## src/rtl/island_pkg.sv

```systemverilog
// Shared definitions for the island extractor: FSM encoding, clog2 and derived widths.
// The optional sum path is enabled with the ISLAND_SUM_EN macro.
package island_pkg;

    typedef enum logic {
        IDLE   = 1'b0,
        ACTIVE = 1'b1
    } state_t;

    localparam int DEF_BITS      = 31;
    localparam int DEF_LANES     = 4;
    localparam int DEF_LEN_BITS  = 16;
    localparam int DEF_MAX_BEATS = 4096;

    function automatic int clog2(input int value);
        int result;
        int rem;
        result = 0;
        rem    = value - 1;
        while (rem > 0) begin
            result = result + 1;
            rem    = rem >> 1;
        end
        return result;
    endfunction

    // A lane index needs at least one bit even when there is a single lane.
    function automatic int lane_idx_bits(input int lanes);
        return (clog2(lanes) > 0) ? clog2(lanes) : 1;
    endfunction

    function automatic int peak_idx_bits(input int lanes, input int len_bits);
        return len_bits + clog2(lanes);
    endfunction

    function automatic int sum_bits(input int bits, input int lanes, input int len_bits);
        return bits + len_bits + clog2(lanes);
    endfunction

endpackage

```

## src/rtl/lane_reduce.sv

```systemverilog
// Per-beat max/argmax (and sum when ISLAND_SUM_EN is defined) over LANES samples,
// as an input register followed by a registered pairwise tree: log2(LANES)+1 cycles.
module lane_reduce
    import island_pkg::*;
#(
    parameter int BITS  = DEF_BITS,
    parameter int LANES = DEF_LANES
) (
    input  logic                                clk,
    input  logic                                reset_n,
    input  logic [LANES*BITS-1:0]               samples,
    output logic signed [BITS-1:0]              beat_max,
    output logic [lane_idx_bits(LANES)-1:0]     beat_lane
`ifdef ISLAND_SUM_EN
    ,
    output logic signed [BITS+clog2(LANES)-1:0] beat_sum
`endif
);

    localparam int LG = clog2(LANES);
    localparam int LW = lane_idx_bits(LANES);
    localparam int SW = BITS + LG;

    for (genvar l = 0; l <= LG; l++) begin : lvl
        localparam int N = LANES >> l;

        logic signed [BITS-1:0] mx [N];
        logic [LW-1:0]          ix [N];
`ifdef ISLAND_SUM_EN
        logic signed [SW-1:0]   sm [N];
`endif

        if (l == 0) begin : g_in
            always_ff @(posedge clk) begin
                for (int n = 0; n < N; n++) begin
                    if (!reset_n) begin
                        mx[n] <= '0;
                        ix[n] <= '0;
                    end else begin
                        mx[n] <= samples[n*BITS +: BITS];
                        ix[n] <= LW'(n);
                    end
                end
            end
`ifdef ISLAND_SUM_EN
            always_ff @(posedge clk) begin
                for (int n = 0; n < N; n++) begin
                    if (!reset_n) begin
                        sm[n] <= '0;
                    end else begin
                        sm[n] <= SW'(signed'(samples[n*BITS +: BITS]));
                    end
                end
            end
`endif
        end else begin : g_node
            // The right (later) child wins only when strictly greater, so ties keep the earliest lane.
            always_ff @(posedge clk) begin
                for (int n = 0; n < N; n++) begin
                    if (!reset_n) begin
                        mx[n] <= '0;
                        ix[n] <= '0;
                    end else if (lvl[l-1].mx[2*n+1] > lvl[l-1].mx[2*n]) begin
                        mx[n] <= lvl[l-1].mx[2*n+1];
                        ix[n] <= lvl[l-1].ix[2*n+1];
                    end else begin
                        mx[n] <= lvl[l-1].mx[2*n];
                        ix[n] <= lvl[l-1].ix[2*n];
                    end
                end
            end
`ifdef ISLAND_SUM_EN
            always_ff @(posedge clk) begin
                for (int n = 0; n < N; n++) begin
                    if (!reset_n) begin
                        sm[n] <= '0;
                    end else begin
                        sm[n] <= lvl[l-1].sm[2*n] + lvl[l-1].sm[2*n+1];
                    end
                end
            end
`endif
        end
    end

    assign beat_max  = lvl[LG].mx[0];
    assign beat_lane = lvl[LG].ix[0];
`ifdef ISLAND_SUM_EN
    assign beat_sum  = lvl[LG].sm[0];
`endif

endmodule

```

## src/rtl/island_extractor.sv

```systemverilog
// Tracks runs of triggered beats ("islands") and reports peak, peak index, length and sum.
// The sum accumulator and q_sum exist only when ISLAND_SUM_EN is defined; otherwise q_sum is 0.
module island_extractor
    import island_pkg::*;
#(
    parameter int BITS      = DEF_BITS,
    parameter int LANES     = DEF_LANES,
    parameter int LEN_BITS  = DEF_LEN_BITS,
    parameter int MAX_BEATS = DEF_MAX_BEATS
) (
    input  logic                                        clk,
    input  logic                                        reset_n,
    input  logic                                        trig,
    input  logic [LANES*BITS-1:0]                       samples,
    output logic                                        valid_out,
    output logic signed [BITS-1:0]                      q_peak,
    output logic [peak_idx_bits(LANES, LEN_BITS)-1:0]   peak_idx,
    output logic signed [sum_bits(BITS, LANES, LEN_BITS)-1:0] q_sum,
    output logic [LEN_BITS-1:0]                         island_len,
    output logic                                        forced
);

    localparam int LG    = clog2(LANES);
    localparam int LW    = lane_idx_bits(LANES);
    localparam int D     = LG + 1;
    localparam int IW    = peak_idx_bits(LANES, LEN_BITS);
    localparam int SUM_W = sum_bits(BITS, LANES, LEN_BITS);

    logic [D-1:0]           trig_pipe;
    logic                   beat_trig;
    logic signed [BITS-1:0] beat_max;
    logic [LW-1:0]          beat_lane;
    logic [IW-1:0]          beat_pos;

    state_t                 state, next_state;
    logic [LEN_BITS-1:0]    count, next_count;
    logic signed [BITS-1:0] acc_peak, next_peak;
    logic [IW-1:0]          acc_idx, next_idx;
    logic                   close, load;

    logic                   pend;
    logic signed [BITS-1:0] res_peak;
    logic [IW-1:0]          res_idx;
    logic [LEN_BITS-1:0]    res_len;
    logic                   res_forced;

`ifdef ISLAND_SUM_EN
    logic signed [BITS+LG-1:0] beat_sum;
    logic signed [SUM_W-1:0]   acc_sum, next_sum, res_sum;
`endif

    assign beat_trig = trig_pipe[D-1];
    assign beat_pos  = IW'(count) * IW'(LANES) + IW'(beat_lane);

    lane_reduce #(
        .BITS  (BITS),
        .LANES (LANES)
    ) u_reduce (
        .clk       (clk),
        .reset_n   (reset_n),
        .samples   (samples),
        .beat_max  (beat_max),
        .beat_lane (beat_lane)
`ifdef ISLAND_SUM_EN
        ,
        .beat_sum  (beat_sum)
`endif
    );

    // A close is only known one beat after the island's last beat; a triggered beat arriving
    // at a forced close immediately opens the next island so that no data is dropped.
    always_comb begin
        next_state = state;
        next_count = count;
        next_peak  = acc_peak;
        next_idx   = acc_idx;
        close      = 1'b0;
        load       = 1'b0;
`ifdef ISLAND_SUM_EN
        next_sum   = acc_sum;
`endif
        case (state)
            IDLE: begin
                load = beat_trig;
            end
            ACTIVE: begin
                if (beat_trig && count != LEN_BITS'(MAX_BEATS)) begin
                    next_count = count + LEN_BITS'(1);
                    if (beat_max > acc_peak) begin
                        next_peak = beat_max;
                        next_idx  = beat_pos;
                    end
`ifdef ISLAND_SUM_EN
                    next_sum = acc_sum + SUM_W'(beat_sum);
`endif
                end else begin
                    close      = 1'b1;
                    load       = beat_trig;
                    next_state = IDLE;
                end
            end
            default: next_state = IDLE;
        endcase
        if (load) begin
            next_state = ACTIVE;
            next_count = LEN_BITS'(1);
            next_peak  = beat_max;
            next_idx   = IW'(beat_lane);
`ifdef ISLAND_SUM_EN
            next_sum   = SUM_W'(beat_sum);
`endif
        end
    end

    // Closed results wait one cycle in res_* before being published on the outputs.
    always_ff @(posedge clk) begin
        if (!reset_n) begin
            trig_pipe  <= '0;
            state      <= IDLE;
            count      <= '0;
            acc_peak   <= '0;
            acc_idx    <= '0;
            pend       <= 1'b0;
            res_peak   <= '0;
            res_idx    <= '0;
            res_len    <= '0;
            res_forced <= 1'b0;
            valid_out  <= 1'b0;
            q_peak     <= '0;
            peak_idx   <= '0;
            island_len <= '0;
            forced     <= 1'b0;
        end else begin
            trig_pipe <= (trig_pipe << 1) | D'(trig);
            state     <= next_state;
            count     <= next_count;
            acc_peak  <= next_peak;
            acc_idx   <= next_idx;
            pend      <= close;
            if (close) begin
                res_peak   <= acc_peak;
                res_idx    <= acc_idx;
                res_len    <= count;
                res_forced <= beat_trig;
            end
            valid_out <= pend;
            if (pend) begin
                q_peak     <= res_peak;
                peak_idx   <= res_idx;
                island_len <= res_len;
                forced     <= res_forced;
            end
        end
    end

`ifdef ISLAND_SUM_EN
    always_ff @(posedge clk) begin
        if (!reset_n) begin
            acc_sum <= '0;
            res_sum <= '0;
            q_sum   <= '0;
        end else begin
            acc_sum <= next_sum;
            if (close) begin
                res_sum <= acc_sum;
            end
            if (pend) begin
                q_sum <= res_sum;
            end
        end
    end
`else
    assign q_sum = '0;
`endif

endmodule
```

## config.mk

```make
export PLATFORM = asap7
export DESIGN_NAME = island_extractor
export DESIGN_NICKNAME = d
export VERILOG_FILES = /design/src/rtl/island_pkg.sv /design/src/rtl/lane_reduce.sv /design/src/rtl/island_extractor.sv
export SDC_FILE = /design/constraint.sdc
export NUM_CORES = 1
export LEC_CHECK = 0
export BUFFER_PORTS_ARGS = -buffer_cell BUFx2_ASAP7_75t_R
export CAP_MARGIN = 20
export CORE_MARGIN = 1.5
export CORE_UTILIZATION = 54
export CORNER = WC
export CTS_CLUSTER_SIZE = 20
export DETAILED_ROUTE_END_ITERATION = 12
export GPL_TIMING_DRIVEN = 0
export PLACE_DENSITY = 0.91
export RECOVER_POWER = 25
export SETUP_SLACK_MARGIN = 10.0
export SLEW_MARGIN = 5
export SYNTH_ARGS = -nofsm -noshare
export SYNTH_HDL_FRONTEND = slang
export SYNTH_HIERARCHICAL = 1
export SYNTH_MINIMUM_KEEP_SIZE = 0
export SYNTH_SLANG_ARGS = --single-unit
```

## constraint.sdc

```tcl
# times in ps, capacitances in fF
create_clock -name clk -period 579 [get_ports clk]
set_input_delay 0 -clock clk [delete_from_list [all_inputs] [get_ports clk]]
set_output_delay 0 -clock clk [all_outputs]
set_load 5 [all_outputs]
```

**Word-level counts from Yosys, hierarchy flattened**

Memory sizes are Yosys's and may differ from the RTL's.
Cells that the tools add are included.

- Add/sub/neg operators: 2
- $mul: 0
- Divide/modulo/power cells: 0
- Order comparisons: 4
- Eq/ne operators: 1
- Shift-type cells: 0
- Muxes and demuxes: 62
- Bitwise gates (word level): 19
- Reductions and logical operators: 13

Operators by type and width:

| operator | number |
|---|---|
| 31-bit two-way mux | 14 |
| 31-bit greater-than comparator | 4 |
| 31-bit OR reduction | 2 |
| 1-bit two-way mux | 33 |
| 2-bit two-way mux | 14 |
| 18-bit by 2-bit adder with 18-bit output | 1 |
| 16-bit by 1-bit adder with 16-bit output (second input constant) | 1 |
| 16-bit by 13-bit != test with 1-bit output (second input constant) | 1 |
| 1-bit OR | 16 |
| 3-bit AND reduction | 2 |
| 2-bit nonzero test | 3 |
| 2-bit OR reduction | 3 |
| 2-bit AND reduction | 2 |
| 3-bit by 1-bit OR with 3-bit output | 1 |
| 1-bit NOT | 2 |
| 1-bit case mux with 2 select lines | 1 |
| 1-bit logical AND | 1 |

- Bits in registers: 203
- Latch bits: 0
- Bits in writable memories: 231
- ROM bits: 0
- Output and inout bits: 116
- Logic and storage cells: 124
- Memories kept: 6

Memories:

| memory | words | bits a word | read ports | clocked after Yosys merged registers in | write ports | RTL line | source |
|---|---|---|---|---|---|---|---|
| u_reduce.lvl[0].mx | 4 | 31 | 4 | 0 | 4 | lane_reduce.sv:27 | `logic signed [BITS-1:0] mx [N];` |
| u_reduce.lvl[1].mx | 2 | 31 | 2 | 0 | 2 | lane_reduce.sv:27 |  |
| u_reduce.lvl[2].mx | 1 | 31 | 1 | 0 | 1 | lane_reduce.sv:27 |  |
| u_reduce.lvl[0].ix | 4 | 2 | 4 | 0 | 4 | lane_reduce.sv:28 | `logic [LW-1:0] ix [N];` |
| u_reduce.lvl[1].ix | 2 | 2 | 2 | 0 | 2 | lane_reduce.sv:28 |  |
| u_reduce.lvl[2].ix | 1 | 2 | 1 | 0 | 1 | lane_reduce.sv:28 |  |

**Logic depth before layout (Yosys ltp)**

An unclocked memory read counts as a cell.

- Depth in word-level cells: 8
- Mapped depth: 12
- Mapped depth without buffers: 9

**Modules after synthesis**

Netlist, hierarchy kept.

Modules (own cells, without submodules):

| module | instances | cells each | area each (µm²) |
|---|---|---|---|
| lane_reduce | 1 | 1,053 | 147.039 |
| island_extractor | 1 | 1,187 | 144.284 |

**Worst setup path before layout**

No wires, ideal clock.

- Path type: reg2reg
- From: reg count[3]
- To: reg count[15]
- Library setup time: 28.1 ps
- Data arrival time: 554.1 ps
- Setup slack: -3.2 ps
- Stages on the path, launching flop included: 10
- Buffers on the path: 1
- Path through: DFFHQNx1 AND4x1 AND5x1 AO21x1 OR5x1 BUFx3 OR5x1 OR3x1 XOR2x2 AND2x2

- Word-level cells in the longest chain between the ends: 5
- Elaborated cells between the ends (all ways): 7
- Those cells by class: add/sub (1); eq/ne (1); mux (2); reduce/logical (3)

RTL lines:

| what | RTL line | source |
|---|---|---|
| start: declaration | island_extractor.sv:36 | `logic [LEN_BITS-1:0] count, next_count;` |
| start signal: assignment | island_extractor.sv:136 | `count <= next_count;` |
| 16-bit by 13-bit != test with 1-bit output | island_extractor.sv:87 | `if (beat_trig && count != LEN_BITS'(MAX_BEATS)) begin` |
| 1-bit logical AND | island_extractor.sv:87 |  |
| 1-bit two-way mux | island_extractor.sv:87 |  |
| 1-bit case mux with 2 select lines | island_extractor.sv:82 | `case (state)` |
| 2-bit OR reduction (no source line) | -- |  |

Parallel ways exist; a longest one is shown, timed or not.
A chain may end at the register's enable or synchronous reset.

==> metrics.cfg <==
[sta]
grt_setup_unrepaired = yes
worst_slack_ps = -56.7
fmax_mhz = 1570
setup-tns-final_ps = -2117
final-setup-viol-count = 80
max_slew_margin = 0.597
clock_skew_ps = 18.2
fin_crit_sh = 1.10
hold_ws_ps = 0.659
worst_pin_slew_ps = 129
drv_slew = 0
min_period_ps = 636
hold_violations = 0

[outcome]
status = finished with violations
violations = negative setup slack

[power]
comb_power_share = 0.275
p_sw_uw = 480
swShare = 0.278
seq_power_share = 0.456
power.density_nw_per_um2 = 4650
peakVddDrop_mv = 3.09
clkPwrFrac = 0.269
internal-power_uw = 1240
leakage_uw = 5.07

[synthesis]
synthFlopType = DFFHQNx1
netlist_area_um2 = 291
synth-seq-cells = 426
async_reset_ff_frac = 0
synthCells = 2240
synth_top_area_cell = DFFHQNx1
ys_seq_area_frac = 0.426
ys_types = 44
yosysWarnings = 33
synth_top_area_share = 0.426
synth.area.top_cells = DFFHQNx1 (43%), OA211x2 (11%), BUFx2 (8.7%)
avgSynthCellArea_um2 = 0.130

[cells_and_area]
drive_gt1_frac = 0.597
antenna_cells = 0
fin_nets = 3265
n_fill_cell = 1728
area_growth_pct = 27.4

[floorplanning]
ios = 243
die-area_um2 = 688
start_util = 0.548
design.core.area_um2 = 532
die_h_um = 26.2
rows = 85
dieWidth_um = 26.2

[clocking]
clk_latency_ps = 143
cts_tree = done
htree_levels = 1
cts-root-buf = BUFx8
clockBufferDepth = 3
clk_pin_slew_worst_paths_ps = 27
cts_sinks = 426
cts_made_buffers = 25

[placement]
dp_hpwl_mm = 4.38
io_buffer_count = 193
gp_congestion = 0.592

[setup_path]
rr_startpoint = u_reduce/lvl[0].mx[1][24]
crit_arrival_ps = 760
path_buf_inv = 2
end_kind = register
reg2reg_to = u_reduce/lvl[1].mx[0][17]
crit_chain = XNOR2x1 > OA211x2 > AO221x1 > MAJx2 > AO21x1 > AO21x1 > AO221x1 > BUFx6f > NAND3x2 > BUFx12f > AOI221x1
crit_path_top_delay_cell = DFFHQNx1
cp_max_fo = 10
required_ps = 703
start_kind = register
max_stage_delay_ps = 106
regToRegSetupSlack_ps = -57
crit_type = register to register
reg2reg_depth = 11
cp.depth = 11
cpLargestDelayFamily = compound AO/OA/AOI/OAI gates

[route]
routedWlPerCell_um = 2.83
viasPerCell = 7.65
drc = 0
wl_mm = 9.36
vias = 25336
first_pass_iters = 5
first_iter_violations = 642
drtAntennaViolNets = 0

[min_path]
min_from = samples[76]
hold_path_end = u_reduce/lvl[0].mx[2][14]
hold_class = primary input to register
hold_depth = 6

[global_route]
grt_remaining_overflow = 0
grt_pass1_vias = 22124
grt_util_m4 = 0.0313
grt_util_m3 = 0.312
top_usage_layer = M3
grt_max_degree = 21
grt_pass1_wl_mm = 12.0
grtUsagem2 = 0.239
grt_usage = 0.135

[flow_run]
max-cap-violations = 0

worst register-to-register path, delay by kind of cell, from the launching register on:
family,cells,stage delay [ps]
adder cells (fa/ha/maj),1,46
AO/OA/AOI/OAI,6,287
AND/OR/NAND/NOR,1,47
flip-flops,1,106
buffers and inverters,2,80
XOR/XNOR,1,53
repair_timing:
action | in CTS | in global routing
endpoints found under the setup margin | 134 | 147
hold buffers | 536 | 89
gates resized for setup | 95 | 50
pin swaps | 44 | 59
endpoints found under the hold margin | 144 | 47
cloned | 15 | 2
setup buffers | 51 | 40
per-layer routing:
| layer | part of all wire | wire, um |
|---|---|---|
| M7 | 0.0096 | 90 |
| M6 | 0.00085 | 8 |
| M5 | 0.099 | 930 |
| M4 | 0.13 | 1190 |
| M3 | 0.51 | 4760 |
| M2 | 0.25 | 2370 |
logic make-up (layout without fill, tap and decap cells):
kind of cell,count (synthesis),in the layout,share of synthesized area
AO/OA/AOI/OAI,508,508,0.213
XOR/XNOR,91,91,0.0503
adder cells (fa/ha/maj),17,17,0.00766
buffers and inverters,726,1579,0.156
flip-flops,426,426,0.426
other,1,49,0.000150
AND/OR/NAND/NOR,471,471,0.146
metrics by stage:
step	setup WS [ps]	std cells	utilization	area [um2]	power (uW)
floorplan	-2.50	2288	-	293	1120
global placement	-32.4	2651	0.588	312	1160
detailed placement	-39.2	2651	0.588	312	1170
CTS	-13.6	3207	0.681	362	1660
global route	-58.9	3311	0.698	371	1750
finish	-56.7	3311	0.698	371	1730
layout by cell type (no fill, tap or decap), types with 31 or more instances in the layout:
cell type / Yosys / routed
OR3x1: 50 / 50
AND3x1: 51 / 50
AO21x1: 66 / 65
NAND2x1: 151 / 138
TIELOx1: 1 / 49
BUFx6f: 3 / 35
OA211x2: 266 / 266
INVx1: 324 / 311
XNOR2x2: 56 / 56
OAI21x1: 31 / 31
BUFx2: 346 / 1154
DFFHQNx1: 426 / 426
XOR2x2: 31 / 31
AND2x2: 156 / 156
power groups by stage:
stage	Combinational (uW)	Sequential (uW)	Clock, uW
final	475	787	464
after global placement	357	803	0
after floorplan	321	798	0
after global routing	483	788	477
after CTS	426	783	450
after detailed placement	364	805	0
sequential cells by signal, summed over array words and instances (netlist names), 6 cells and up:
register / count
u_reduce/lvl.ix: 6
u_reduce/lvl.mx: 217
acc_idx: 18
q_peak: 31
peak_idx: 18
count: 16
res_len: 16
res_idx: 18
island_len: 16
res_peak: 31
acc_peak: 31
cell type report:
| cell class | count | area, um2 | area share |
|---|---|---|---|
| Sequential cell | 426 | 124 | 0.335 |
| Timing Repair Buffer | 922 | 69.8 | 0.188 |
| Buffer | 303 | 24.5 | 0.0660 |
| Inverter | 324 | 14.4 | 0.0387 |
| Multi-Input combinational cell | 1087 | 123 | 0.331 |
| Tap cell | 170 | 4.96 | 0.0134 |
| Clock buffer | 28 | 7.93 | 0.0214 |
| Tie cell | 49 | 2.14 | 0.00577 |
| Clock inverter | 2 | 0.496 | 0.00134 |
worst max path at each step:
stage / start / endpoint / slack (ps)
CTS: acc_peak[13] / acc_idx[1] / -14
global route: u_reduce/lvl[0].mx[0][24] / u_reduce/lvl[1].mx[0][29] / -59
detailed placement: acc_peak[10] / acc_peak[8] / -39
finish: u_reduce/lvl[0].mx[1][24] / u_reduce/lvl[1].mx[0][17] / -57
global placement: acc_peak[13] / acc_peak[27] / -32
floorplan: count[3] / count[15] / -2
synthesized netlist by cell type, types with 2 or more instances:
cell type    n
NOR2x1       4
AND3x1      51
XNOR2x1      4
AO221x1     13
OA211x2    266
BUFx3       47
OR3x1       50
DFFHQNx1   426
XNOR2x2     56
AOI21x1      8
XOR2x2      31
MAJx2       17
AO21x1      66
OR5x1        3
AOI211x1    17
OR2x2       17
AOI221x1    30
AO22x1      26
BUFx2      346
OR4x1        2
BUFx6f       3
AO32x1       4
AOI22x1      4
OA222x2      5
INVx1      324
BUFx12f      6
OA21x2      30
OA22x2       4
OAI21x1     31
NAND2x1    151
AND5x1      10
AND4x1      21
AND2x2     156
Power figures use the tool's default switching activity.
